<file path="src/rtl/freq_pulse_gen.sv">
// freq_pulse_gen: converts a requested frequency in Hz into a period in clock
// ticks using a 32-step restoring divider, then drives a square wave at it.
// A new period requested while running is held as pending and takes effect
// only at a period boundary, so the waveform never glitches mid-period.
//
// Handshake: a request is taken on any rising edge where freq_valid and
// freq_ready are both 1; freq_valid while freq_ready is 0 is dropped, never
// queued, and the requester need not hold freq_set after the accepting edge.
module freq_pulse_gen #(
    parameter int unsigned CLK_FREQ = 20000000,
    parameter int unsigned FREQ_MAX = 300000
) (
    input  logic        clk,
    input  logic        rst_n,
    input  logic [31:0] freq_set,
    input  logic        freq_valid,
    output logic        freq_ready,
    output logic        freq_err,
    output logic        running,
    output logic [31:0] period_out,
    output logic        pulse_out
);

    localparam logic [1:0] S_IDLE    = 2'd0;
    localparam logic [1:0] S_DIV     = 2'd1;
    localparam logic [1:0] S_RUN     = 2'd2;
    localparam logic [1:0] S_RUN_DIV = 2'd3;

    logic [1:0]  state_q,    state_d;
    logic [31:0] dvs_q,      dvs_d;       // divisor (requested frequency)
    logic [31:0] dvd_q,      dvd_d;       // dividend, shifted out MSB first
    logic [63:0] rem_q,      rem_d;       // working remainder, wide to avoid overflow
    logic [31:0] quo_q,      quo_d;
    logic [4:0]  iter_q,     iter_d;
    logic [31:0] period_q,   period_d;    // active period, 0 when stopped
    logic [31:0] pend_q,     pend_d;
    logic        pend_vld_q, pend_vld_d;
    logic [31:0] cnt_q,      cnt_d;
    logic        pulse_q,    pulse_d;
    logic        err_q,      err_d;

    logic        accept;
    logic        div_active;
    logic        div_done;
    logic        gen;
    logic        boundary;
    logic [63:0] rem_shift;
    logic        rem_ge;
    logic [63:0] rem_next;
    logic [31:0] quo_next;

    assign freq_ready = (state_q == S_IDLE) || (state_q == S_RUN);
    assign accept     = freq_valid && freq_ready;
    assign div_active = (state_q == S_DIV) || (state_q == S_RUN_DIV);
    assign div_done   = div_active && (iter_q == 5'd31);
    assign gen        = (state_q == S_RUN) || (state_q == S_RUN_DIV);
    assign boundary   = gen && (cnt_q == period_q - 32'd1);

    // One restoring-divider step: bring down the next dividend bit and
    // subtract the divisor when it fits.
    always_comb begin
        rem_shift = {rem_q[62:0], dvd_q[31]};
        rem_ge    = (rem_shift >= {32'd0, dvs_q});
        rem_next  = rem_ge ? (rem_shift - {32'd0, dvs_q}) : rem_shift;
        quo_next  = {quo_q[30:0], rem_ge};
    end

    // Next-state logic: waveform advance, divider step, then request handling.
    always_comb begin
        state_d    = state_q;
        dvs_d      = dvs_q;
        dvd_d      = dvd_q;
        rem_d      = rem_q;
        quo_d      = quo_q;
        iter_d     = iter_q;
        period_d   = period_q;
        pend_d     = pend_q;
        pend_vld_d = pend_vld_q;
        cnt_d      = cnt_q;
        err_d      = 1'b0;

        if (gen) begin
            if (boundary) begin
                cnt_d = 32'd0;
                // A quotient finishing on the boundary itself is the newest
                // request and supersedes anything older that is pending.
                if (div_done) begin
                    period_d   = quo_next;
                    pend_vld_d = 1'b0;
                end else if (pend_vld_q) begin
                    period_d   = pend_q;
                    pend_vld_d = 1'b0;
                end
            end else begin
                cnt_d = cnt_q + 32'd1;
                if (div_done) begin
                    pend_d     = quo_next;
                    pend_vld_d = 1'b1;
                end
            end
        end

        if (div_active) begin
            rem_d  = rem_next;
            quo_d  = quo_next;
            dvd_d  = {dvd_q[30:0], 1'b0};
            iter_d = iter_q + 5'd1;
            if (div_done) begin
                state_d = S_RUN;
                if (state_q == S_DIV) begin
                    period_d = quo_next;
                    cnt_d    = 32'd0;
                end
            end
        end

        if (accept) begin
            if (freq_set > FREQ_MAX) begin
                err_d = 1'b1;
            end else if (freq_set == 32'd0) begin
                state_d    = S_IDLE;
                cnt_d      = 32'd0;
                period_d   = 32'd0;
                pend_vld_d = 1'b0;
            end else begin
                state_d = (state_q == S_IDLE) ? S_DIV : S_RUN_DIV;
                dvs_d   = freq_set;
                dvd_d   = 32'(CLK_FREQ);
                rem_d   = 64'd0;
                quo_d   = 32'd0;
                iter_d  = 5'd0;
            end
        end

        if ((state_d == S_RUN) || (state_d == S_RUN_DIV)) begin
            pulse_d = (cnt_d < (period_d >> 1));
        end else begin
            pulse_d = 1'b0;
        end
    end

    // State and datapath registers with synchronous active-low reset.
    always_ff @(posedge clk) begin
        if (!rst_n) begin
            state_q    <= S_IDLE;
            dvs_q      <= 32'd0;
            dvd_q      <= 32'd0;
            rem_q      <= 64'd0;
            quo_q      <= 32'd0;
            iter_q     <= 5'd0;
            period_q   <= 32'd0;
            pend_q     <= 32'd0;
            pend_vld_q <= 1'b0;
            cnt_q      <= 32'd0;
            pulse_q    <= 1'b0;
            err_q      <= 1'b0;
        end else begin
            state_q    <= state_d;
            dvs_q      <= dvs_d;
            dvd_q      <= dvd_d;
            rem_q      <= rem_d;
            quo_q      <= quo_d;
            iter_q     <= iter_d;
            period_q   <= period_d;
            pend_q     <= pend_d;
            pend_vld_q <= pend_vld_d;
            cnt_q      <= cnt_d;
            pulse_q    <= pulse_d;
            err_q      <= err_d;
        end
    end

    assign freq_err   = err_q;
    assign running    = gen;
    assign period_out = period_q;
    assign pulse_out  = pulse_q;

endmodule

</file>
<file path="config.mk">
export PLATFORM = asap7
export DESIGN_NAME = freq_pulse_gen
export DESIGN_NICKNAME = d
export VERILOG_FILES = /design/src/rtl/freq_pulse_gen.sv
export SDC_FILE = /design/constraint.sdc
export NUM_CORES = 1
export LEC_CHECK = 0
export BUFFER_PORTS_ARGS = -buffer_cell BUFx2_ASAP7_75t_R
export CORE_MARGIN = 1
export CORE_UTILIZATION = 60
export CORNER = TC
export CTS_CLUSTER_DIAMETER = 50
export DETAILED_ROUTE_END_ITERATION = 7
export GPL_ROUTABILITY_DRIVEN = 0
export GPL_TIMING_DRIVEN = 1
export PLACE_DENSITY = 0.78
export RECOVER_POWER = 100
export SLEW_MARGIN = 25
export SYNTH_ARGS = -nofsm -noshare
export SYNTH_HDL_FRONTEND = slang
export SYNTH_SLANG_ARGS = --single-unit
</file>
<file path="constraint.sdc">
# times in ps, capacitances in fF
create_clock -name clk -period 1440 [get_ports clk]
set_clock_uncertainty 15 [all_clocks]
set_input_delay 72 -clock clk [delete_from_list [all_inputs] [get_ports clk]]
set_output_delay 72 -clock clk [all_outputs]
set_load 2 [all_outputs]
</file>
## After elaboration in Yosys (flattened, before gate mapping)

Cells that the tools add are included.

- Flip-flop bits (word level): 266
- Bits in latches: 0
- Bits in writable memories: 0
- Bits in read-only memories: 0
- Input bits: 35
- Output and inout port bits: 36
- Logic and storage cells: 90
- Memories: 0

- Add/subtract/negate cells: 4
- Multipliers: 0
- Divide/modulo/power cells: 0
- $lt $le $gt $ge: 3
- Equality and inequality tests: 7
- Shift-type cells: 0
- Mux-type cells: 48
- Bitwise gates (word level): 3
- Reduce and logical (&&, ||, !) cells: 13

Operators by type and width:

| operator | count |
|---|---|
| 32-bit 2-to-1 mux | 26 |
| 64-bit 2-to-1 mux | 5 |
| 64-bit by 32-bit >= comparator with 1-bit output | 1 |
| 64-bit by 32-bit subtractor with 64-bit output | 1 |
| 32-bit by 1-bit adder with 32-bit output, second input constant | 1 |
| 32-bit equality test | 1 |
| 32-bit by 19-bit greater-than comparator with 1-bit output, second input constant | 1 |
| 32-bit logical NOT | 1 |
| 32-bit by 31-bit less-than comparator with 1-bit output | 1 |
| 32-bit by 1-bit subtractor with 32-bit output, second input constant | 1 |
| 5-bit 2-to-1 mux | 4 |
| 2-bit 2-to-1 mux | 6 |
| 2-bit equality test, second input constant | 4 |
| 1-bit 2-to-1 mux | 7 |
| 3-bit AND reduction | 2 |
| 5-bit by 1-bit adder with 5-bit output, second input constant | 1 |
| 5-bit equality test, second input constant | 1 |
| 1-bit logical OR | 4 |
| 2-bit AND reduction | 2 |
| 1-bit logical AND | 3 |
| 1-bit NOT | 3 |
| 2-bit by 1-bit equality test with 1-bit output, second input constant | 1 |
| 2-bit logical NOT | 1 |

## Logic depth before layout (Yosys ltp)

Gate-level depths: netlist of run 1.

- Word-level depth: 13
- Mapped depth: 19
- Mapped depth without buffers: 16

## Least setup slack after synthesis of run 1

No wires, ideal clock.

- Path kind: reg-to-reg
- Start: register period_q[8] (netlist: period_out[8])
- End: register pulse_q (netlist: pulse_out)
- Setup time: 5.7 ps
- Data arrival time: 647.8 ps
- Required time: 1419.3 ps
- Slack: 771.5 ps
- Cell stages (with the launch flop): 18
- Buffers on the path: 4
- Clock period less this slack: 668.5 ps
- Cell sequence: DFFHQNx1 BUFx6f AND4x1 BUFx3 AND3x2 AND5x1 XNOR2x2 OR5x1 OR3x1 OA21x2 BUFx3 BUFx2 NAND2x1 XNOR2x2 OR4x1 OR5x1 AO22x1 OA21x2

- Longest elaborated chain between the ends: 12
- Elaborated cells on any way between the ends: 22
- Those cells by class: 1 x add/sub; 1 x order compare; 1 x eq/ne; 18 x mux; 1 x reduce/logical

RTL lines:

| element | line | text |
|---|---|---|
| start: declaration | 35 | `logic [31:0] period_q, period_d;` |
| start signal: assignment | 164 | `period_q <= period_d;` |
| 32-bit by 1-bit subtractor with 32-bit output | 57 | `assign boundary = gen && (cnt_q == period_q - 32'd1);` |
| 32-bit equality test | 57 |  |
| 1-bit logical AND | 57 |  |
| 32-bit 2-to-1 mux | 83 | `if (boundary) begin` |
| 32-bit 2-to-1 mux | 82 | `if (gen) begin` |
| 32-bit 2-to-1 mux | 110 | `if (state_q == S_DIV) begin` |
| 32-bit 2-to-1 mux | 108 | `if (div_done) begin` |
| 32-bit 2-to-1 mux | 103 | `if (div_active) begin` |
| 32-bit 2-to-1 mux | 120 | `end else if (freq_set == 32'd0) begin` |
| 32-bit 2-to-1 mux | 118 | `if (freq_set > FREQ_MAX) begin` |
| 32-bit 2-to-1 mux | 117 | `if (accept) begin` |
| 32-bit by 31-bit less-than comparator with 1-bit output * | 136 | `pulse_d = (cnt_d < (period_d >> 1));` |
| end signal: assignment | 168 | `pulse_q <= pulse_d;` |
| end: declaration | 39 | `logic pulse_q, pulse_d;` |

Every way passes the cells marked *; elsewhere a longest branch is shown, timed or not.
A chain may end at the register's enable or synchronous reset.

## Final worst setup path of run 1

- Start: register period_q[2] (netlist: period_out[2])
- End: register pulse_q (netlist: pulse_out)

Same word-level chain as after synthesis.

==> metrics.txt, run 1 <==
# TYPE chip_impl_metric gauge
chip_impl_metric{name="setup_violations",unit=""} 0
chip_impl_info{name="clock_tree.root_cell",value="BUFx4_ASAP7_75t_R"} 1
chip_impl_metric{name="synthesis.area_per_instance",unit="um2"} 0.122
chip_impl_info{name="worst_setup_path_end_kind",value="flip-flop"} 1
chip_impl_metric{name="nNetsFinal",unit=""} 2217
chip_impl_metric{name="ys_seq_area_frac",unit=""} 0.287
chip_impl_metric{name="hold-worst-slack",unit="ps"} 9.69
chip_impl_metric{name="number_of_stages_on_the_worst_hold_path",unit=""} 3
chip_impl_metric{name="worst-r2r-cell-count",unit=""} 14
chip_impl_metric{name="placeable_core_region",unit="um2"} 438
chip_impl_metric{name="final_routed_wirelength_across_all_metal_layers",unit="mm"} 6.07
chip_impl_metric{name="floorplan.die.width",unit="um"} 23.1
chip_impl_info{name="tritoncts",value="built"} 1
chip_impl_metric{name="start_util",unit=""} 0.612
chip_impl_metric{name="postCtsSetupBuffers",unit=""} 0
chip_impl_metric{name="synth_seq_cells",unit=""} 264
chip_impl_metric{name="firstDrtPassIters",unit=""} 4
chip_impl_metric{name="grt_resource_usage_total",unit=""} 0.133
chip_impl_metric{name="grt_pass1_wl",unit="mm"} 9.39
chip_impl_metric{name="dieArea",unit="um2"} 535
chip_impl_metric{name="synthesis.nets",unit=""} 2226
chip_impl_metric{name="sinks_on_clock_net",unit=""} 264
chip_impl_metric{name="clock_tree.htree_level_count",unit=""} 2
chip_impl_metric{name="yosys.area.top_type_share",unit=""} 0.287
chip_impl_metric{name="worstPathArrival",unit="ps"} 944
chip_impl_info{name="failed_checks",value="slew limit"} 1
chip_impl_info{name="setup_repair_after_global_routing_missed_its_margin",value="no"} 1
chip_impl_metric{name="vias",unit=""} 20621
chip_impl_metric{name="detail_route.iter0.violations",unit=""} 558
chip_impl_metric{name="numPlacedInstances",unit=""} 2275
chip_impl_info{name="main_flop_type_after_synthesis",value="DFFHQNx1_ASAP7_75t_R"} 1
chip_impl_metric{name="worstSkewPairLatency",unit="ps"} 100
chip_impl_metric{name="syn_to_final_growth",unit="%"} 4.20
chip_impl_metric{name="fin_ws",unit="ps"} 574
chip_impl_info{name="status",value="finished, violations left"} 1
chip_impl_metric{name="multi_input_area",unit="um2"} 170
chip_impl_metric{name="placement.setup.worst_slack",unit="ps"} 592
chip_impl_info{name="ordered_list_of_cells_on_the_worst_path",value="AND4x1 > AND4x1 > AOI211x1 > AO21x1 > OR5x1 > OR3x1 > OA21x2 > AO32x1 > OA211x2 > OA22x2 > OR2x2 > OR5x1 > AO22x1 > OA21x2"} 1
chip_impl_metric{name="cp_num_buf_inv",unit=""} 0
chip_impl_metric{name="detailed_place.area",unit="um2"} 267
chip_impl_metric{name="max-cap-violations",unit=""} 0
chip_impl_metric{name="max_freq",unit="MHz"} 1150
chip_impl_metric{name="path_clk_slew",unit="ps"} 15
chip_impl_metric{name="rows",unit=""} 77
chip_impl_metric{name="cp_num_cells",unit=""} 14
chip_impl_metric{name="die_h",unit="um"} 23.1
chip_impl_metric{name="yosysUniqueCellTypes",unit=""} 45
chip_impl_info{name="worst_setup_path_start_kind",value="flip-flop"} 1
chip_impl_metric{name="crit_path_max_incr_delay",unit="ps"} 116
chip_impl_metric{name="ir_worst_vdd",unit="uV"} 812
chip_impl_metric{name="ioPinCount",unit=""} 71
chip_impl_metric{name="tightestPinTransition",unit="ps"} 382
chip_impl_metric{name="route.detailed.drc",unit=""} 0
chip_impl_metric{name="antenna-diode-count",unit=""} 0
chip_impl_metric{name="ctsLongestPathBuffers",unit=""} 3
chip_impl_metric{name="worstPathMaxFanout",unit=""} 46
chip_impl_info{name="cpMaxStageDelayCell",value="AND4x1_ASAP7_75t_R"} 1
chip_impl_metric{name="first_global_vias",unit=""} 18583
chip_impl_metric{name="n_fill_cell",unit=""} 2280
chip_impl_info{name="hold_path_class",value="in -> reg"} 1
chip_impl_info{name="post_synth_most_frequent_cells",value="DFFHQNx1_ASAP7_75t_R (264), INVx1_ASAP7_75t_R (217), NAND2x1_ASAP7_75t_R (197)"} 1
chip_impl_metric{name="synth-warning-count",unit=""} 1
chip_impl_info{name="worst_path_dominant_cell_family",value="simple AND/OR/NAND/NOR gates"} 1
chip_impl_metric{name="register_area",unit="um2"} 77.0
chip_impl_metric{name="detail_route.wirelength.m2",unit="mm"} 2.17
chip_impl_metric{name="timing.max_slew.rel_slack",unit=""} -0.193
chip_impl_metric{name="grt_start_max_net_pins",unit=""} 98
chip_impl_metric{name="wl_m3",unit="mm"} 3.04
chip_impl_metric{name="timing_hold_violations_final",unit=""} 0
chip_impl_metric{name="layout_worst_path_cycle_share",unit=""} 0.601
chip_impl_info{name="startpoint_to_endpoint_class_of_the_critical_path",value="reg -> reg"} 1
chip_impl_metric{name="detail-route-antenna-nets",unit=""} 0
chip_impl_metric{name="fin_setup_tns",unit="ps"} 0
chip_impl_info{name="synth_most_common_cell",value="DFFHQNx1_ASAP7_75t_R"} 1
chip_impl_metric{name="power_density",unit="mW/mm2"} 1540
chip_impl_metric{name="avgRoutedWirePerCell",unit="um"} 2.57
chip_impl_metric{name="layout_min_cycle_time",unit="ps"} 866
chip_impl_metric{name="power_leakage",unit="nW"} 317
chip_impl_metric{name="post-dp-hpwl",unit="mm"} 4.19
chip_impl_info{name="synthTopCellsByArea",value="DFFHQNx1_ASAP7_75t_R (29%), OA211x2_ASAP7_75t_R (7.3%), NAND2x1_ASAP7_75t_R (6.4%)"} 1
chip_impl_metric{name="netlist_instances",unit=""} 2190
chip_impl_metric{name="cts_inserted_buffers",unit=""} 34
chip_impl_metric{name="slew_viol_final",unit=""} 147
chip_impl_metric{name="synthArstFlopShare",unit=""} 0
chip_impl_metric{name="globalRoute.totalOverflow",unit=""} 0
chip_impl_metric{name="stdcell_area",unit="um2"} 279
chip_impl_info{name="synthDominantAreaCellType",value="DFFHQNx1_ASAP7_75t_R"} 1
chip_impl_metric{name="finish.cell_count_without_fillers",unit=""} 2359
chip_impl_metric{name="syn-cell-area",unit="um2"} 268
chip_impl_metric{name="route.detailed.vias_per_inst",unit=""} 8.74
chip_impl_metric{name="numPortBuffers",unit=""} 70
chip_impl_metric{name="final_layout_size_suffix_gt1_frac",unit=""} 0.347
chip_impl_metric{name="routed_length_on_m4",unit="um"} 701
chip_impl_metric{name="required",unit="ps"} 1518
[cells in the final DEF, fill, tap and decap left out, types with 5 or more instances in the layout]
master                instances
OR2x2_ASAP7_75t_R            39
OAI21x1_ASAP7_75t_R          29
AO221x1_ASAP7_75t_R          32
OR4x1_ASAP7_75t_R            32
AND2x2_ASAP7_75t_R          125
OR3x1_ASAP7_75t_R           120
AOI221x1_ASAP7_75t_R         13
OA31x2_ASAP7_75t_R            5
AND5x1_ASAP7_75t_R           32
BUFx8_ASAP7_75t_R            30
AO211x2_ASAP7_75t_R           5
AOI21x1_ASAP7_75t_R          74
BUFx4_ASAP7_75t_R             5
AO31x2_ASAP7_75t_R            9
AO21x1_ASAP7_75t_R          107
AOI211x1_ASAP7_75t_R         11
BUFx10_ASAP7_75t_R            5
BUFx2_ASAP7_75t_R           105
XOR2x2_ASAP7_75t_R           34
AND4x1_ASAP7_75t_R           50
BUFx4f_ASAP7_75t_R            6
AO22x1_ASAP7_75t_R           11
NOR2x1_ASAP7_75t_R           49
INVx1_ASAP7_75t_R           217
AO32x1_ASAP7_75t_R           11
OA21x2_ASAP7_75t_R           69
DFFHQNx1_ASAP7_75t_R        264
OR5x1_ASAP7_75t_R            19
BUFx3_ASAP7_75t_R             7
NAND3x1_ASAP7_75t_R          14
XNOR2x2_ASAP7_75t_R         103
OAI22x1_ASAP7_75t_R           6
NAND2x1_ASAP7_75t_R         197
OA211x2_ASAP7_75t_R         168
AND3x1_ASAP7_75t_R          140
NOR3x1_ASAP7_75t_R            8
MAJx2_ASAP7_75t_R            26
OA22x2_ASAP7_75t_R            6
[where the power goes]
part	switching [W]	leakage, nW	internal, W
registers	0.0000000275	57.7	0.000218
logic	0.00000586	247	0.00000351
clock network	0.0000826	12.4	0.000120
total	0.0000885	317	0.000341
[state kept, by name, summed over array words and instances, names as in the netlist, 2 cells and up]
| name | count |
|---|---|
| pend_q | 32 |
| dvd_q | 32 |
| rem_q | 63 |
| dvs_q | 32 |
| iter_q | 5 |
| period_out | 32 |
| cnt_q | 32 |
| state_q | 2 |
| quo_q | 31 |
[what timing repair did]
| item | CTS | global route |
|---|---|---|
| resized for setup | 0 | 0 |
| endpoints found under the hold margin | 13 | 3 |
| hold buffers | 15 | 3 |
[cells by family (layout without fill, tap and decap cells)]
kind of cell,Yosys count,after routing,synth area share
adder cells (fa/ha/maj),27,27,0.0135
XOR/XNOR,137,137,0.0820
AND/OR/NAND/NOR,827,827,0.286
buffers and inverters,370,385,0.0791
flip-flops,264,264,0.287
AO/OA/AOI/OAI,565,565,0.252
[through the flow]
| stage | utilization | total power, W |
|---|---|---|
| after floorplan | - | 0.000230 |
| after global placement | 0.610 | 0.000233 |
| after detailed placement | 0.610 | 0.000233 |
| after CTS | 0.634 | 0.000429 |
| after global routing | 0.638 | 0.000438 |
| final | 0.638 | 0.000430 |
[worst reg2reg max path: cells and delay by family (launching register included)]
kind | cells | stage delay, ps
and+or+nand+nor | 6 | 417
AOI/OAI and AO/OA | 8 | 360
DFF | 1 | 69
[cell type report]
| class | instances | area share |
|---|---|---|
| flip-flops and latches | 264 | 0.276 |
| clock inverters | 2 | 0.000626 |
| multi-input cells | 1556 | 0.608 |
| inverters | 217 | 0.0340 |
| repair buffers | 108 | 0.0330 |
| clock buffers | 58 | 0.0325 |
| well taps | 154 | 0.0161 |
[path summary, 6_finish.rpt]
check / startpoint / to / slack [ps]
worst max register to register: period_out[2]$_SDFF_PN0_ / pulse_out$_SDFF_PN0_ / 574
worst min-delay path: freq_set[6] / dvs_q[6]$_SDFFE_PN0P_ / 10
worst min register to register: dvd_q[0]$_SDFF_PN0_ / dvd_q[0]$_SDFF_PN0_ / 45
worst max-delay path: period_out[2]$_SDFF_PN0_ / pulse_out$_SDFF_PN0_ / 574
[metal layers]
metal | up-vias | part of all wire | track usage
M7 | - | 0 | 0
M6 | 0 | 0.00033 | 0
M1 | 7751 | - | -
M5 | 4 | 0.025 | 0.0281
M4 | 144 | 0.12 | 0.0234
M2 | 11222 | 0.36 | 0.309
M3 | 1500 | 0.50 | 0.281
No activity file was read; power rests on OpenSTA's default activity.
==> inputs of run 2 (changes only) <==
--- a/config.mk
+++ b/config.mk
@@ -5,15 +5,16 @@
 export SDC_FILE = /design/constraint.sdc
 export NUM_CORES = 1
 export LEC_CHECK = 0
+export ABC_AREA = 1
 export BUFFER_PORTS_ARGS = -buffer_cell BUFx2_ASAP7_75t_R
 export CORE_MARGIN = 1
-export CORE_UTILIZATION = 60
+export CORE_UTILIZATION = 57
 export CORNER = TC
 export CTS_CLUSTER_DIAMETER = 50
 export DETAILED_ROUTE_END_ITERATION = 7
 export GPL_ROUTABILITY_DRIVEN = 0
 export GPL_TIMING_DRIVEN = 1
-export PLACE_DENSITY = 0.78
+export PLACE_DENSITY = 0.77
 export RECOVER_POWER = 100
 export SLEW_MARGIN = 25
 export SYNTH_ARGS = -nofsm -noshare
==> constraint.sdc (replaced) <==
# times in ps, capacitances in fF
create_clock -name clk -period 750 [get_ports clk]
set_clock_uncertainty 15 [all_clocks]
set_input_delay 37.5 -clock clk [delete_from_list [all_inputs] [get_ports clk]]
set_output_delay 37.5 -clock clk [all_outputs]
set_load 2 [all_outputs]
==> metrics.txt, run 2 <==
# TYPE chip_impl_metric gauge
chip_impl_info{name="status",value="finished, violations left"} 1
chip_impl_info{name="failed_checks",value="slew limit"} 1
chip_impl_info{name="layout.cells.most_common_list",value="INVx1_ASAP7_75t_R (268), DFFHQNx1_ASAP7_75t_R (263), NAND2x1_ASAP7_75t_R (249)"} 1
chip_impl_metric{name="ir_worst_vdd",unit="uV"} 1870
chip_impl_info{name="crit-reg2reg-launch",value="period_out[0]$_SDFF_PN0_"} 1
chip_impl_metric{name="syn-cell-area",unit="um2"} 272
chip_impl_metric{name="layout_min_cycle_time",unit="ps"} 708
chip_impl_metric{name="power_leakage",unit="nW"} 317
chip_impl_metric{name="synth-warning-count",unit=""} 1
chip_impl_metric{name="timing.max_slew.rel_slack",unit=""} -0.305
chip_impl_metric{name="max-cap-violations",unit=""} 0
chip_impl_metric{name="synth_seq_cells",unit=""} 264
chip_impl_metric{name="path_clk_slew",unit="ps"} 17
chip_impl_metric{name="dieArea",unit="um2"} 569
chip_impl_metric{name="ioPinCount",unit=""} 71
chip_impl_metric{name="regToRegSetupSlack",unit="ps"} 42
chip_impl_info{name="clock_tree.root_cell",value="BUFx8_ASAP7_75t_R"} 1
chip_impl_info{name="worst_setup_path_end_kind",value="flip-flop"} 1
chip_impl_metric{name="required",unit="ps"} 805
chip_impl_metric{name="max_freq",unit="MHz"} 1410
chip_impl_info{name="r2r_endpoint",value="pulse_out$_SDFF_PN0_"} 1
chip_impl_metric{name="final_layout_size_suffix_gt1_frac",unit=""} 0.274
chip_impl_metric{name="fin_setup_tns",unit="ps"} 0
chip_impl_metric{name="start_util",unit=""} 0.578
chip_impl_metric{name="worst-r2r-cell-count",unit=""} 21
chip_impl_metric{name="finish.cell_count_without_fillers",unit=""} 2510
chip_impl_info{name="setup_repair_after_global_routing_missed_its_margin",value="no"} 1
chip_impl_metric{name="detail_route.iter0.violations",unit=""} 400
chip_impl_metric{name="yosys.area.top_type_share",unit=""} 0.283
chip_impl_info{name="tritoncts",value="built"} 1
chip_impl_metric{name="grt_pass1_wl",unit="mm"} 8.65
chip_impl_info{name="synth_most_common_cell",value="INVx1_ASAP7_75t_R"} 1
chip_impl_metric{name="numPlacedInstances",unit=""} 2437
chip_impl_metric{name="firstDrtPassIters",unit=""} 4
chip_impl_info{name="hold_path_class",value="in -> reg"} 1
chip_impl_metric{name="vias",unit=""} 19113
chip_impl_metric{name="ys_seq_area_frac",unit=""} 0.283
chip_impl_metric{name="floorplan.die.width",unit="um"} 23.9
chip_impl_metric{name="largest_register_ff_count",unit=""} 63
chip_impl_metric{name="post-dp-hpwl",unit="mm"} 4.04
chip_impl_metric{name="antenna-diode-count",unit=""} 0
chip_impl_metric{name="grt_resource_usage_total",unit=""} 0.115
chip_impl_metric{name="setup_violations",unit=""} 0
chip_impl_metric{name="die_h",unit="um"} 23.9
chip_impl_metric{name="placeable_core_region",unit="um2"} 471
chip_impl_metric{name="syn_to_final_growth",unit="%"} 4.55
chip_impl_metric{name="netlist_instances",unit=""} 2298
chip_impl_info{name="worst_setup_path_start_kind",value="flip-flop"} 1
chip_impl_info{name="synthTopCellsByArea",value="DFFHQNx1_ASAP7_75t_R (28%), NAND2x1_ASAP7_75t_R (8.0%), NOR2x1_ASAP7_75t_R (7.8%)"} 1
chip_impl_info{name="hold_end",value="freq_err$_SDFF_PN0_"} 1
chip_impl_metric{name="yosysUniqueCellTypes",unit=""} 44
chip_impl_info{name="synthDominantAreaCellType",value="DFFHQNx1_ASAP7_75t_R"} 1
chip_impl_metric{name="cts_resized",unit=""} 0
chip_impl_metric{name="synthesis.nets",unit=""} 2334
chip_impl_metric{name="worstPathArrival",unit="ps"} 764
chip_impl_metric{name="rows",unit=""} 80
chip_impl_info{name="max_flop_register",value="rem_q"} 1
chip_impl_metric{name="sinks_on_clock_net",unit=""} 264
chip_impl_metric{name="power_density",unit="mW/mm2"} 2750
chip_impl_metric{name="synthArstFlopShare",unit=""} 0
chip_impl_metric{name="tightestPinTransition",unit="ps"} 417
chip_impl_metric{name="slew_viol_final",unit=""} 69
chip_impl_metric{name="cts_inserted_buffers",unit=""} 17
chip_impl_metric{name="grt_start_max_net_pins",unit=""} 83
chip_impl_info{name="startpoint_to_endpoint_class_of_the_critical_path",value="reg -> reg"} 1
chip_impl_metric{name="number_of_stages_on_the_worst_hold_path",unit=""} 5
chip_impl_metric{name="clock_tree.htree_level_count",unit=""} 1
chip_impl_info{name="worstHoldStart",value="freq_set[19]"} 1
chip_impl_metric{name="worstPathMaxFanout",unit=""} 29
chip_impl_info{name="post_synth_most_frequent_cells",value="INVx1_ASAP7_75t_R (271), DFFHQNx1_ASAP7_75t_R (264), NAND2x1_ASAP7_75t_R (248)"} 1
chip_impl_metric{name="first_global_vias",unit=""} 17494
chip_impl_metric{name="hold-worst-slack",unit="ps"} 6.69
chip_impl_metric{name="globalRoute.totalOverflow",unit=""} 0
chip_impl_metric{name="numPortBuffers",unit=""} 70
chip_impl_metric{name="final_routed_wirelength_across_all_metal_layers",unit="mm"} 5.44
chip_impl_metric{name="avgRoutedWirePerCell",unit="um"} 2.17
chip_impl_info{name="mostFrequentLayoutCell",value="INVx1_ASAP7_75t_R"} 1
chip_impl_info{name="main_flop_type_after_synthesis",value="DFFHQNx1_ASAP7_75t_R"} 1
chip_impl_metric{name="timing_hold_violations_final",unit=""} 0
chip_impl_metric{name="route.detailed.vias_per_inst",unit=""} 7.61
chip_impl_metric{name="detail-route-antenna-nets",unit=""} 0
chip_impl_metric{name="ctsLongestPathBuffers",unit=""} 3
chip_impl_metric{name="synthesis.area_per_instance",unit="um2"} 0.119
chip_impl_metric{name="nNetsFinal",unit=""} 2375
chip_impl_metric{name="route.detailed.drc",unit=""} 0
chip_impl_metric{name="layout_worst_path_cycle_share",unit=""} 0.945
chip_impl_metric{name="worstSkewPairLatency",unit="ps"} 89
chip_impl_metric{name="n_fill_cell",unit=""} 2431
## run 2: critical path, stage by stage (launching register included)
cell                  delay (ps)
DFFHQNx1_ASAP7_75t_R          83
NAND2x2_ASAP7_75t_R           46
NOR2x2_ASAP7_75t_R            37
NAND2x2_ASAP7_75t_R           37
NOR2x1_ASAP7_75t_R            25
AND2x2_ASAP7_75t_R            28
NAND2x1_ASAP7_75t_R           19
XNOR2x2_ASAP7_75t_R           43
NAND3x1_ASAP7_75t_R           18
NOR2x1_ASAP7_75t_R            17
NAND2x1_ASAP7_75t_R           26
NOR2x2_ASAP7_75t_R            16
BUFx2_ASAP7_75t_R             70
NAND2x1_ASAP7_75t_R           38
AOI21x1_ASAP7_75t_R           24
XOR2x2_ASAP7_75t_R            39
NOR2x1_ASAP7_75t_R            16
NAND2x2_ASAP7_75t_R           16
INVx2_ASAP7_75t_R              7
AND2x2_ASAP7_75t_R            19
AND2x2_ASAP7_75t_R            19
AOI21x1_ASAP7_75t_R           11
## run 2: how the worst max path moves through the flow
| stage | from | to | slack, ps | cells past startpoint |
|---|---|---|---|---|
| after global placement | period_out[0]$_SDFF_PN0_ | pulse_out$_SDFF_PN0_ | 72 | 20 |
| after global routing | period_out[0]$_SDFF_PN0_ | pulse_out$_SDFF_PN0_ | 20 | 21 |
| after floorplan | dvd_q[31]$_SDFF_PN0_ | rem_q[29]$_SDFF_PN0_ | 181 | 18 |
| after detailed placement | period_out[0]$_SDFF_PN0_ | pulse_out$_SDFF_PN0_ | 59 | 21 |
| after CTS | period_out[0]$_SDFF_PN0_ | pulse_out$_SDFF_PN0_ | 58 | 21 |
| final | period_out[0]$_SDFF_PN0_ | pulse_out$_SDFF_PN0_ | 42 | 21 |
## run 2: cell type report
type	count	area, um2	area share
Multi-Input combinational cell	1646	174	0.609
Sequential cell	264	77.0	0.270
Inverter	274	12.1	0.0425
Timing Repair Buffer	136	10.2	0.0357
Clock buffer	25	6.44	0.0226
Tap cell	160	4.67	0.0164
Clock inverter	5	0.846	0.00297
## run 2: stage by stage
| step | util | cell area [um2] | power [W] | worst slack [ps] |
|---|---|---|---|---|
| after detailed placement | 0.583 | 275 | 0.000451 | 58.6 |
| final | 0.604 | 285 | 0.000784 | 41.6 |
| after CTS | 0.606 | 285 | 0.000787 | 57.8 |
| after floorplan | - | 272 | 0.000446 | 181 |
| after global placement | 0.583 | 275 | 0.000451 | 72.4 |
| after global routing | 0.604 | 285 | 0.000798 | 19.7 |
## run 2: logic make-up after synthesis
family / synth area share
buf+inv: 0.0788
simple gates: 0.293
fa+ha+maj: 0.00171
compound gates: 0.254
flops: 0.283
xor+xnor: 0.0899
## run 2: what timing repair did
action / CTS / global route
endpoints found under the hold margin: 20 / 0
hold buffers: 43 / 0
setup buffers: 0 / 0
## run 2: routing by layer
| layer | wire (um) | track usage |
|---|---|---|
| M7 | 0 | 0 |
| M2 | 2120 | 0.278 |
| M3 | 2760 | 0.246 |
| M6 | 0 | 0 |
| M5 | 78 | 0.0139 |
| M4 | 477 | 0.0143 |
## run 2: where the power goes
part           total [W]  switching (W)  internal, W
Sequential      0.000417   0.0000000463     0.000417
Clock           0.000344       0.000160     0.000184
Combinational  0.0000230      0.0000128   0.00000990
Total           0.000784       0.000173     0.000611
